## src/rtl/bmf_pkg.sv

```systemverilog
// Shared types and constants for the BMF H-matrix decoder.
// Combinational helpers only; no latency, no flow control.
// Not applicable: holds no state and sees no backpressure.
package bmf_pkg;

    typedef enum logic [1:0] {
        CFG   = 2'd0,
        RUN   = 2'd1,
        DRAIN = 2'd2
    } state_e;

    localparam int SEMIRING_OR  = 0;
    localparam int SEMIRING_XOR = 1;

    // A single-row H still needs a 1-bit index port.
    function automatic int idx_w(input int k);
        return (k <= 1) ? 1 : $clog2(k);
    endfunction

endpackage

```

## src/rtl/bmf_popcount_sat.sv

```systemverilog
// Popcount of vec_i added into a saturating counter when en_i is high.
// Latency 1: cnt_o reflects the accumulate on the cycle after en_i.
// Never stalls; the counter pins at all-ones instead of wrapping.
module bmf_popcount_sat #(
    parameter int IN_W  = 4,
    parameter int CNT_W = 16
) (
    input  logic             clk,
    input  logic             rst_n,
    input  logic             en_i,
    input  logic [IN_W-1:0]  vec_i,
    output logic [CNT_W-1:0] cnt_o
);

    localparam int PW = $clog2(IN_W + 1);
    localparam int SW = ((CNT_W > PW) ? CNT_W : PW) + 1;
    localparam logic [SW-1:0] MAXV = {{(SW-CNT_W){1'b0}}, {CNT_W{1'b1}}};

    logic [PW-1:0]    pop;
    logic [SW-1:0]    sum;
    logic [CNT_W-1:0] cnt_q, cnt_d;

    always_comb begin
        pop = '0;
        for (int i = 0; i < IN_W; i++) begin
            pop = pop + PW'(vec_i[i]);
        end
        sum   = SW'(cnt_q) + SW'(pop);
        cnt_d = cnt_q;
        if (en_i) begin
            cnt_d = (sum > MAXV) ? {CNT_W{1'b1}} : sum[CNT_W-1:0];
        end
    end

    always_ff @(posedge clk or negedge rst_n) begin
        if (!rst_n) begin
            cnt_q <= '0;
        end else begin
            cnt_q <= cnt_d;
        end
    end

    assign cnt_o = cnt_q;

endmodule

```

## src/rtl/bmf_h_decoder.sv

```systemverilog
// Reconstructs M approximate bits from a K-bit latent word via a programmable H matrix.
// Latency 1 from input transfer to out_valid; sustains one word per cycle.
// in_ready drops while the output register is full and not being drained.
module bmf_h_decoder
    import bmf_pkg::*;
#(
    parameter int K        = 1,
    parameter int M        = 4,
    parameter int SEMIRING = SEMIRING_OR,
    parameter int CNT_W    = 16,
    parameter int IDX_W    = idx_w(K)
) (
    input  logic             clk,
    input  logic             rst_n,
    input  logic             cfg_valid,
    output logic             cfg_ready,
    input  logic [IDX_W-1:0] cfg_idx,
    input  logic [M-1:0]     cfg_row,
    input  logic             cfg_clear,
    input  logic             in_valid,
    output logic             in_ready,
    input  logic [K-1:0]     in_k,
    input  logic [M-1:0]     in_exact,
    output logic             out_valid,
    input  logic             out_ready,
    output logic [M-1:0]     out_po,
    output logic [CNT_W-1:0] err_words,
    output logic [CNT_W-1:0] err_bits,
    output logic             h_loaded
);

    state_e              state_q, state_d;
    logic [K-1:0][M-1:0] h_q, h_d;
    logic [K-1:0]        mask_q, mask_d;
    logic                out_valid_q, out_valid_d;
    logic [M-1:0]        out_po_q, out_po_d;
    logic [M-1:0]        decoded, diff;
    logic                xfer;

    assign cfg_ready = (state_q == CFG);
    assign in_ready  = (state_q == RUN) && (!out_valid_q || out_ready);
    assign xfer      = in_valid && in_ready;
    assign diff      = decoded ^ in_exact;

    always_comb begin
        decoded = '0;
        for (int i = 0; i < K; i++) begin
            if (in_k[i]) begin
                if (SEMIRING == SEMIRING_XOR) decoded = decoded ^ h_q[i];
                else                          decoded = decoded | h_q[i];
            end
        end
    end

    always_comb begin
        state_d     = state_q;
        h_d         = h_q;
        mask_d      = mask_q;
        out_valid_d = out_valid_q;
        out_po_d    = out_po_q;

        if (xfer) begin
            out_valid_d = 1'b1;
            out_po_d    = decoded;
        end else if (out_ready) begin
            out_valid_d = 1'b0;
        end

        case (state_q)
            CFG: begin
                // Out-of-range indices match no row and are silently dropped.
                if (cfg_valid) begin
                    for (int i = 0; i < K; i++) begin
                        if (int'(cfg_idx) == i) begin
                            h_d[i]    = cfg_row;
                            mask_d[i] = 1'b1;
                        end
                    end
                end
                if (cfg_clear) mask_d = '0;
                if (&mask_d) state_d = RUN;
            end
            RUN: begin
                if (cfg_clear) begin
                    mask_d  = '0;
                    state_d = (out_valid_q || xfer) ? DRAIN : CFG;
                end
            end
            DRAIN: begin
                if (!out_valid_q) state_d = CFG;
            end
            default: state_d = CFG;
        endcase
    end

    always_ff @(posedge clk or negedge rst_n) begin
        if (!rst_n) begin
            state_q     <= CFG;
            h_q         <= '0;
            mask_q      <= '0;
            out_valid_q <= 1'b0;
            out_po_q    <= '0;
        end else begin
            state_q     <= state_d;
            h_q         <= h_d;
            mask_q      <= mask_d;
            out_valid_q <= out_valid_d;
            out_po_q    <= out_po_d;
        end
    end

    // Statistics survive cfg_clear; only rst_n zeroes them.
    bmf_popcount_sat #(.IN_W(M), .CNT_W(CNT_W)) u_err_bits (
        .clk   (clk),
        .rst_n (rst_n),
        .en_i  (xfer),
        .vec_i (diff),
        .cnt_o (err_bits)
    );

    bmf_popcount_sat #(.IN_W(1), .CNT_W(CNT_W)) u_err_words (
        .clk   (clk),
        .rst_n (rst_n),
        .en_i  (xfer),
        .vec_i (|diff),
        .cnt_o (err_words)
    );

    assign out_valid = out_valid_q;
    assign out_po    = out_po_q;
    assign h_loaded  = (state_q == RUN);

endmodule

```

## config.mk

```make
export PLATFORM = ihp-sg13g2
export DESIGN_NAME = bmf_h_decoder
export DESIGN_NICKNAME = d
export VERILOG_FILES = /design/src/rtl/bmf_pkg.sv /design/src/rtl/bmf_popcount_sat.sv /design/src/rtl/bmf_h_decoder.sv
export SDC_FILE = /design/constraint.sdc
export NUM_CORES = 1
export LEC_CHECK = 0
export BUFFER_PORTS_ARGS = -buffer_cell sg13g2_buf_2
export CAP_MARGIN = 10
export CORE_MARGIN = 20
export CORE_UTILIZATION = 45
export CTS_BUF_LIST = sg13g2_buf_8
export DETAILED_ROUTE_END_ITERATION = 8
export PLACE_DENSITY = 0.79
export SYNTH_ARGS = -nofsm -noshare
export SYNTH_HDL_FRONTEND = slang
export SYNTH_SLANG_ARGS = --single-unit
export TNS_END_PERCENT = 1
```

## constraint.sdc

```tcl
create_clock -name clk -period 3.2 [get_ports clk]
set_input_delay 0.48 -clock clk [delete_from_list [all_inputs] [get_ports clk]]
set_output_delay 0.48 -clock clk [all_outputs]
set_load 0.02 [all_outputs]
```

==> run metrics, run 1 <==
RSZ-0062 raised after global routing false; ANT nets after route 0; hold_ws 0.283 ns; clock root buffer master buf_8; synth warn 1; vias in the first global route 2098; Detail Placement HPWL 6.57 mm; # setup viols final 0; #FFs+latches synth 44; CTS buffer count 9; tap cell count 0; fin crit share 61.5%; Sink Count 44; min Tclk post-route 1.97 ns; Starting Density 47.8%; Fmax achieved 508 MHz; GP Congestion 0.510; cell repeated most along the worst path buf_1; largest net degree at the start of global routing 9; Sum Neg Setup Slack 0 ns; Max-Cap Viols 0; Non-Filler Instances 352; top layer reached by signal wires Metal4; number of port buffers 55; commonest non-fill, non-tap cells in the layout buf_2 (55), dfrbpq_1 (44), nand2_1 (38); total global routing overflow 0; Synth cell types 29; Iteration-0 DRC Markers 136; total wire length 8.26 mm; DP Area 5040 um^2; clock skew 0.00306 ns; P&R area growth vs syn 16.9%; WL/cell 23.5 um; most common cell after layout, fill and taps aside buf_2; HP Class flop to flop; 1st-pass router iterations 4; first-pass GRT wire length 13.0 mm; CP Max Fanout 8; antenna violations before repair 0; final max-slew violation count 0; die extent in x 140 um; Final Hold Fails 0; Max stage delay cell, worst path a221oi_1; I/O pin cnt 56; Critical path origin in_k; die height 140 um; Net Count, Synth 294; Post-CTS Setup Bufs 0; Req. time, crit path 3.26 ns; Metal4 WL 229 um; sequential area share after synthesis 47.8%; Metal2 Wirelength 4.49 mm; cell family with most CP delay buffers and inverters; total track usage 5.92%; status complete, no violations; Post-Place Cells 339; Metal3 Wirelength 3.54 mm; Non-Filler Cell Area, Final 5270 um^2; share of layout cells above drive strength 1 19.0%; worst skew pair latency 0.18 ns; Synth Instances 278; post-cts resize count 0; H-tree depth 3; DRC Markers 0; slew margin rel. 90.0%; Nets 366; Leakage 286 nW; Hold Startpoint out_po[3]; diode count 0; CP Cell Sequence buf_2, buf_1, nand2_1, xnor2_1, nor3_1, o21ai_1, a221oi_1, buf_1, nand4_1, mux2_1; worst slew pin tran 0.251 ns; CTS tree built; Avg Cell Area, Syn 16.2 um^2; Setup CP Type primary input to flop; Peak supply drop 3.42 mV; via count 2119; clock slew at reported path FFs 0.03 ns; power per cell area 311 nW/um^2; Die ar. 19600 um^2; Mapped Area 4510 um^2; # rows 25; CP max stage delay 0.20 ns; pins over their fanout limit 0; clock buffer depth 2; Core Region 9430 um^2; Via density 6.02; WP data arrival 2.02 ns; startpoint types primary input; Post-CTS Hold Fix Bufs 0; Buf/Inv on CP 3; CP Capture Type flop; RR Startpoint h_q[1]
-- stage by stage --
step / total power, mW / util (%) / worst slack (ns)
final: 1.64 / 55.9 / 1.23
after global routing: 1.72 / 55.9 / 1.09
after CTS: 1.66 / 55.9 / 1.27
after detailed placement: 1.30 / 53.4 / 1.10
after global placement: 1.29 / 53.4 / 1.16
after floorplan: 1.17 / - / 1.52
-- where the power goes --
| part | total, mW | internal (mW) | switching (mW) |
|---|---|---|---|
| sequential | 0.947 | 0.875 | 0.0716 |
| combinational | 0.344 | 0.144 | 0.201 |
| clock | 0.350 | 0.210 | 0.140 |
-- synth_stat cells --
master     n  area (um^2)
nand2_1   38          276
nor4_2     1         21.8
buf_4      1         14.5
a221oi_1   2         29.0
a22oi_1    3         32.5
or4_1      3         43.5
nor3_1    13          118
nand4_1   11          120
and2_1     6         54.4
xor2_1     2         29.0
mux2_1    20          363
o21ai_1   27          245
nand2b_1   8         72.6
buf_2      4         36.3
and3_1     5         63.5
nand3b_1   1         12.7
nor2b_1    9         81.6
a21oi_1    8         72.6
inv_1     18         98.0
a21o_1     3         38.1
or2_1      4         36.3
nor2_1    12         87.1
a21oi_2    2         29.0
buf_1      2         14.5
xnor2_1   10          145
or3_1      2         25.4
and4_1     4         58.1
dfrbpq_1  44         2160
nand3_1   15          136
-- final timing paths --
kind,to,slack [ns],cells after the start
setup reg to reg,u_err_bits.cnt_o[14],1.44,8
max in group asynchronous,out_po[2],2.00,4
hold / removal,out_po[3],0.28,2
setup / recovery,u_err_bits.cnt_o[14],1.23,10
hold reg to reg,out_po[3],0.28,2
min in group asynchronous,u_err_bits.cnt_o[13],0.52,1
-- worst register-to-register path, delay by kind of cell, from the launching register on --
kind	cells	stage delay (ns)
AO/OA/AOI/OAI	4	0.67
XOR/XNOR	1	0.19
multiplexers	1	0.16
AND/OR/NAND/NOR	1	0.17
buffers and inverters	1	0.20
flip-flops	1	0.25
-- layout make-up --
class,count,area [um^2]
sequential,44,2160
inverter,18,98.0
timing repair buffer,68,593
clock inverter,4,21.8
fill,537,4160
clock buffer,9,212
multi-input combinational,209,2190
-- registers in the layout, indices dropped and copies added, names as in the netlist --
signal / flops
mask_q: 1
u_err_bits.cnt_o: 16
out_valid: 1
h_q: 4
u_err_words.cnt_o: 16
state_q: 2
out_po: 4
-- cells by family (layout without fill, tap and decap cells) --
family,after synthesis,after routing,synth area share (%)
AND/OR/NAND/NOR,132,132,26.8
AO/OA/AOI/OAI,45,45,9.90
flip-flops,44,44,47.8
buffers and inverters,25,99,3.62
multiplexers,20,20,8.05
XOR/XNOR,12,12,3.86
-- layer usage --
metal,vias up,GRT usage (%)
Metal5,-,0
Metal4,0,0.143
Metal3,48,8.80
Metal2,918,15.6
Metal1,1153,-
(Power assumes the default switching activity.)
==> run 2, diff against run 1 <==
- PLACE_DENSITY: 0.79 -> 0.82
- clock period: 3.2 -> 1.6 ns (I/O delays scaled with it)
==> run metrics, run 2 (synthesized netlist as in run 1, its figures left out) <==
Iteration-0 DRC Markers 130; vias in the first global route 2202; die extent in x 140 um; Sink Count 44; Peak supply drop 11.5 mV; Overall Power 3.35 mW; Metal4 WL 178 um; GP Congestion 0.507; RSZ-0062 raised after global routing true; antenna violations before repair 0; Fmax achieved 638 MHz; Final Hold Fails 0; most common cell after layout, fill and taps aside buf_2; Non-Filler Cell Area, Final 5500 um^2; Metal3 Wirelength 3.57 mm; Detail Placement HPWL 6.65 mm; largest net degree at the start of global routing 9; Max stage delay cell, worst path dfrbpq_2; CP Cell Sequence xor2_1, a21oi_2, nor3_1, o21ai_1, a221oi_1, buf_2, nand4_1, mux2_1; DP Area 5230 um^2; Post-CTS Hold Fix Bufs 0; Post-Place Cells 362; I/O pin cnt 56; status complete, no violations; CP Max Fanout 8; total global routing overflow 0; Starting Density 47.8%; Req. time, crit path 1.65 ns; # setup viols final 0; slew margin rel. 90.5%; ANT nets after route 0; Setup WS pre-CTS -0.0582 ns; cell family with most CP delay compound AO/OA/AOI/OAI gates; CP Capture Type flop; hold_ws 0.192 ns; layout filler cell count 525; DRC Markers 0; HP Class primary input to flop; Max-Cap Viols 0; power per cell area 608 nW/um^2; tap cell count 0; Metal2 Wirelength 4.67 mm; worst skew pair latency 0.17 ns; commonest non-fill, non-tap cells in the layout buf_2 (61), dfrbpq_1 (42), nand2_1 (38); Non-Filler Instances 377; clock skew 0.00218 ns; # rows 25; Sum Neg Setup Slack 0 ns; first-pass GRT wire length 13.4 mm; setup ws final 0.0330 ns; CP max stage delay 0.21 ns; clock root buffer master buf_8; die height 140 um; Core Region 9430 um^2; pins over their fanout limit 0; worst slew pin tran 0.239 ns; Via density 5.84; 1st-pass router iterations 4; Die ar. 19600 um^2; min Tclk post-route 1.57 ns; Leakage 275 nW; diode count 0; total wire length 8.43 mm; share of layout cells above drive strength 1 21.0%; Buf/Inv on CP 1; WP data arrival 1.62 ns; startpoint types flop; area occupied by registers 2160 um^2; fin crit share 97.9%; number of port buffers 55; top layer reached by signal wires Metal5; Multi-input gate area 2200 um^2; clock buffer depth 2; clock slew at reported path FFs 0.03 ns; P&R area growth vs syn 22.1%; Nets 391; WL/cell 22.4 um; H-tree depth 3; via count 2203; final max-slew violation count 0; Setup CP Type flop to flop; CTS tree built; total track usage 6.08%; CTS buffer count 9; Final Util 58.3%
run 2: changes by cell type in the layout (fill, tap and decap cells not counted), moves of 2 or more:
cell	previous run	this run
buf_1	13	30
buf_2	55	61
dfrbpq_1	44	42
dfrbpq_2	0	2
nor3_1	13	11
nor3_2	0	2
run 2: layout make-up:
type	count	area share, %
Timing Repair Buffer	93	14.7
Inverter	18	1.78
Multi-Input combinational cell	209	40.0
Clock buffer	9	3.86
Sequential cell	44	39.2
Clock inverter	4	0.396
run 2: power by group:
group	internal, mW	switching [mW]	total (mW)
Sequential	1.75	0.123	1.88
Combinational	0.337	0.437	0.774
Clock	0.420	0.276	0.697
Total	2.51	0.837	3.35
run 2: worst paths after layout:
path	start	slack [ns]	end	cells past startpoint
worst max register to register	h_q[1]	0.03	u_err_bits.cnt_o[9]	8
worst min register to register	out_po[3]	0.28	out_po[3]	2
worst max-delay path	h_q[1]	0.03	u_err_bits.cnt_o[9]	8
max in group asynchronous	rst_n	0.99	u_err_words.cnt_o[3]	2
worst min-delay path	cfg_clear	0.19	state_q[0]	2
min in group asynchronous	rst_n	0.32	u_err_bits.cnt_o[4]	1
run 2: worst reg2reg max path: cells and delay by family (launching register included):
kind	cells	stage delay (ns)
AO/OA/AOI/OAI	3	0.42
AND/OR/NAND/NOR	2	0.32
flip-flops	1	0.21
buffers and inverters	1	0.17
XOR/XNOR	1	0.16
multiplexers	1	0.16
run 2: repair_timing:
action,CTS,global route
gates resized for setup,0,7
setup buffers,0,2
pin swaps,1,7
endpoints found under the setup margin,1,15
run 2: routing by layer:
layer / GRT usage [%] / up-vias
Metal5: 0 / -
Metal4: 0 / 3
Metal3: 9.23 / 34
Metal2: 15.9 / 965
Metal1: - / 1201
==> run 3, diff against run 2 <==
--- a/config.mk
+++ b/config.mk
@@ -14,2 +14,3 @@
 export PLACE_DENSITY = 0.82
+export SLEW_MARGIN = 10
 export SYNTH_ARGS = -nofsm -noshare
==> constraint.sdc (replaced) <==
create_clock -name clk -period 1.6 [get_ports clk]
set_input_delay 0.32 -clock clk [delete_from_list [all_inputs] [get_ports clk]]
set_output_delay 0.32 -clock clk [all_outputs]
set_load 0.005 [all_outputs]
==> run metrics, run 3 (synthesized netlist as in run 1, its figures left out) <==
status complete, no violations; fin crit share 99.3%; die height 140 um; CTS tree built; share of layout cells above drive strength 1 21.5%; 1st-pass router iterations 4; Sum Neg Setup Slack 0 ns; clock buffer depth 2; Via density 5.78; Peak supply drop 4.46 mV; Iteration-0 DRC Markers 177; Fmax achieved 630 MHz; WL/cell 22.9 um; P&R area growth vs syn 25.4%; CP Capture Type flop; CP Max Fanout 5; RSZ-0062 raised after global routing true; Overall Power 3.31 mW; CTS buffer count 9; Post-CTS Hold Fix Bufs 0; commonest non-fill, non-tap cells in the layout buf_2 (60), buf_1 (42), dfrbpq_1 (41); r2r setup slk 0.03 ns; worst skew pair latency 0.17 ns; number of port buffers 55; Setup WS pre-CTS -0.117 ns; H-tree depth 3; Max-Cap Viols 0; DP Area 5280 um^2; Sink Count 44; clock slew at reported path FFs 0.03 ns; Detail Placement HPWL 6.98 mm; total global routing overflow 0; largest net degree at the start of global routing 9; total wire length 8.95 mm; CP Cell Sequence buf_8, xor2_1, and3_2, o21ai_1, buf_1, a221oi_1, or4_1, buf_8, buf_1, mux2_1; GP Congestion 0.504; Die ar. 19600 um^2; Core Region 9430 um^2; # setup viols final 0; Final Hold Fails 0; # rows 25; CP max stage delay 0.20 ns; die extent in x 140 um; vias in the first global route 2164; Setup CP Type primary input to flop; startpoint types primary input; Worst R2R Path Depth 9; Leakage 268 nW; diode count 0; worst slew pin tran 0.239 ns; clock skew 0.00239 ns; Req. time, crit path 1.65 ns; DRC Markers 0; final max-slew violation count 0; first-pass GRT wire length 13.7 mm; tap cell count 0; HP Class primary input to flop; Non-Filler Cell Area, Final 5660 um^2; ANT nets after route 0; setup ws final 0.0118 ns; Nets 405; Starting Density 47.8%; via count 2261; WP data arrival 1.64 ns; slew margin rel. 90.5%; power per cell area 585 nW/um^2; Hold Crit Depth 2; clock root buffer master buf_8; total track usage 6.21%; I/O pin cnt 56; pins over their fanout limit 0; most common cell after layout, fill and taps aside buf_2; antenna violations before repair 0; Max stage delay cell, worst path and3_2; min Tclk post-route 1.59 ns
==> run 3: power by group <==
part | switching [mW] | internal, mW | total, mW
logic | 0.351 | 0.363 | 0.714
clock network | 0.281 | 0.421 | 0.702
registers | 0.140 | 1.75 | 1.89
==> run 3: layout make-up <==
class,instances,area (um^2)
clock buffers,9,212
repair buffers,107,958
clock inverters,4,21.8
fillers,510,3780
multi-input cells,209,2200
inverters,18,98.0
flip-flops and latches,44,2160
==> run 3: what timing repair did <==
| item | in CTS | in global routing |
|---|---|---|
| endpoints found under the setup margin | 0 | 13 |
| gates resized for setup | 0 | 13 |
| setup buffers | 0 | 10 |
==> run 3: stage by stage <==
stage	instances	hold WS, ns	util (%)
after floorplan	278	0.268	-
after global placement	368	0.272	56.0
after detailed placement	368	0.275	56.0
after CTS	381	0.264	58.4
after global routing	391	0.266	59.9
final	391	0.274	59.9
==> run 3: critical path, delay by kind of cell <==
family | cells | cell delay (ns)
muxes | 1 | 0.15
AOI/OAI and AO/OA | 2 | 0.29
buffers and inverters | 4 | 0.32
and+or+nand+nor | 2 | 0.40
xor gates and xnor gates | 1 | 0.16
==> run 3: worst paths after layout <==
path | startpoint | endpoint
max | in_exact[0] | u_err_bits.cnt_o[2]
min | cfg_clear | state_q[0]
max reg2reg | h_q[1] | u_err_bits.cnt_o[2]
min reg2reg | out_po[3] | out_po[3]
max in group asynchronous | rst_n | u_err_words.cnt_o[1]
min in group asynchronous | rst_n | u_err_words.cnt_o[15]
==> run 3: layer usage <==
| layer | wire length (um) | GRT usage, % | share of wire [%] |
|---|---|---|---|
| Metal5 | 0 | 0 | 0 |
| Metal4 | 326 | 0 | 3.6 |
| Metal3 | 3540 | 8.69 | 40 |
| Metal2 | 5090 | 17.2 | 57 |
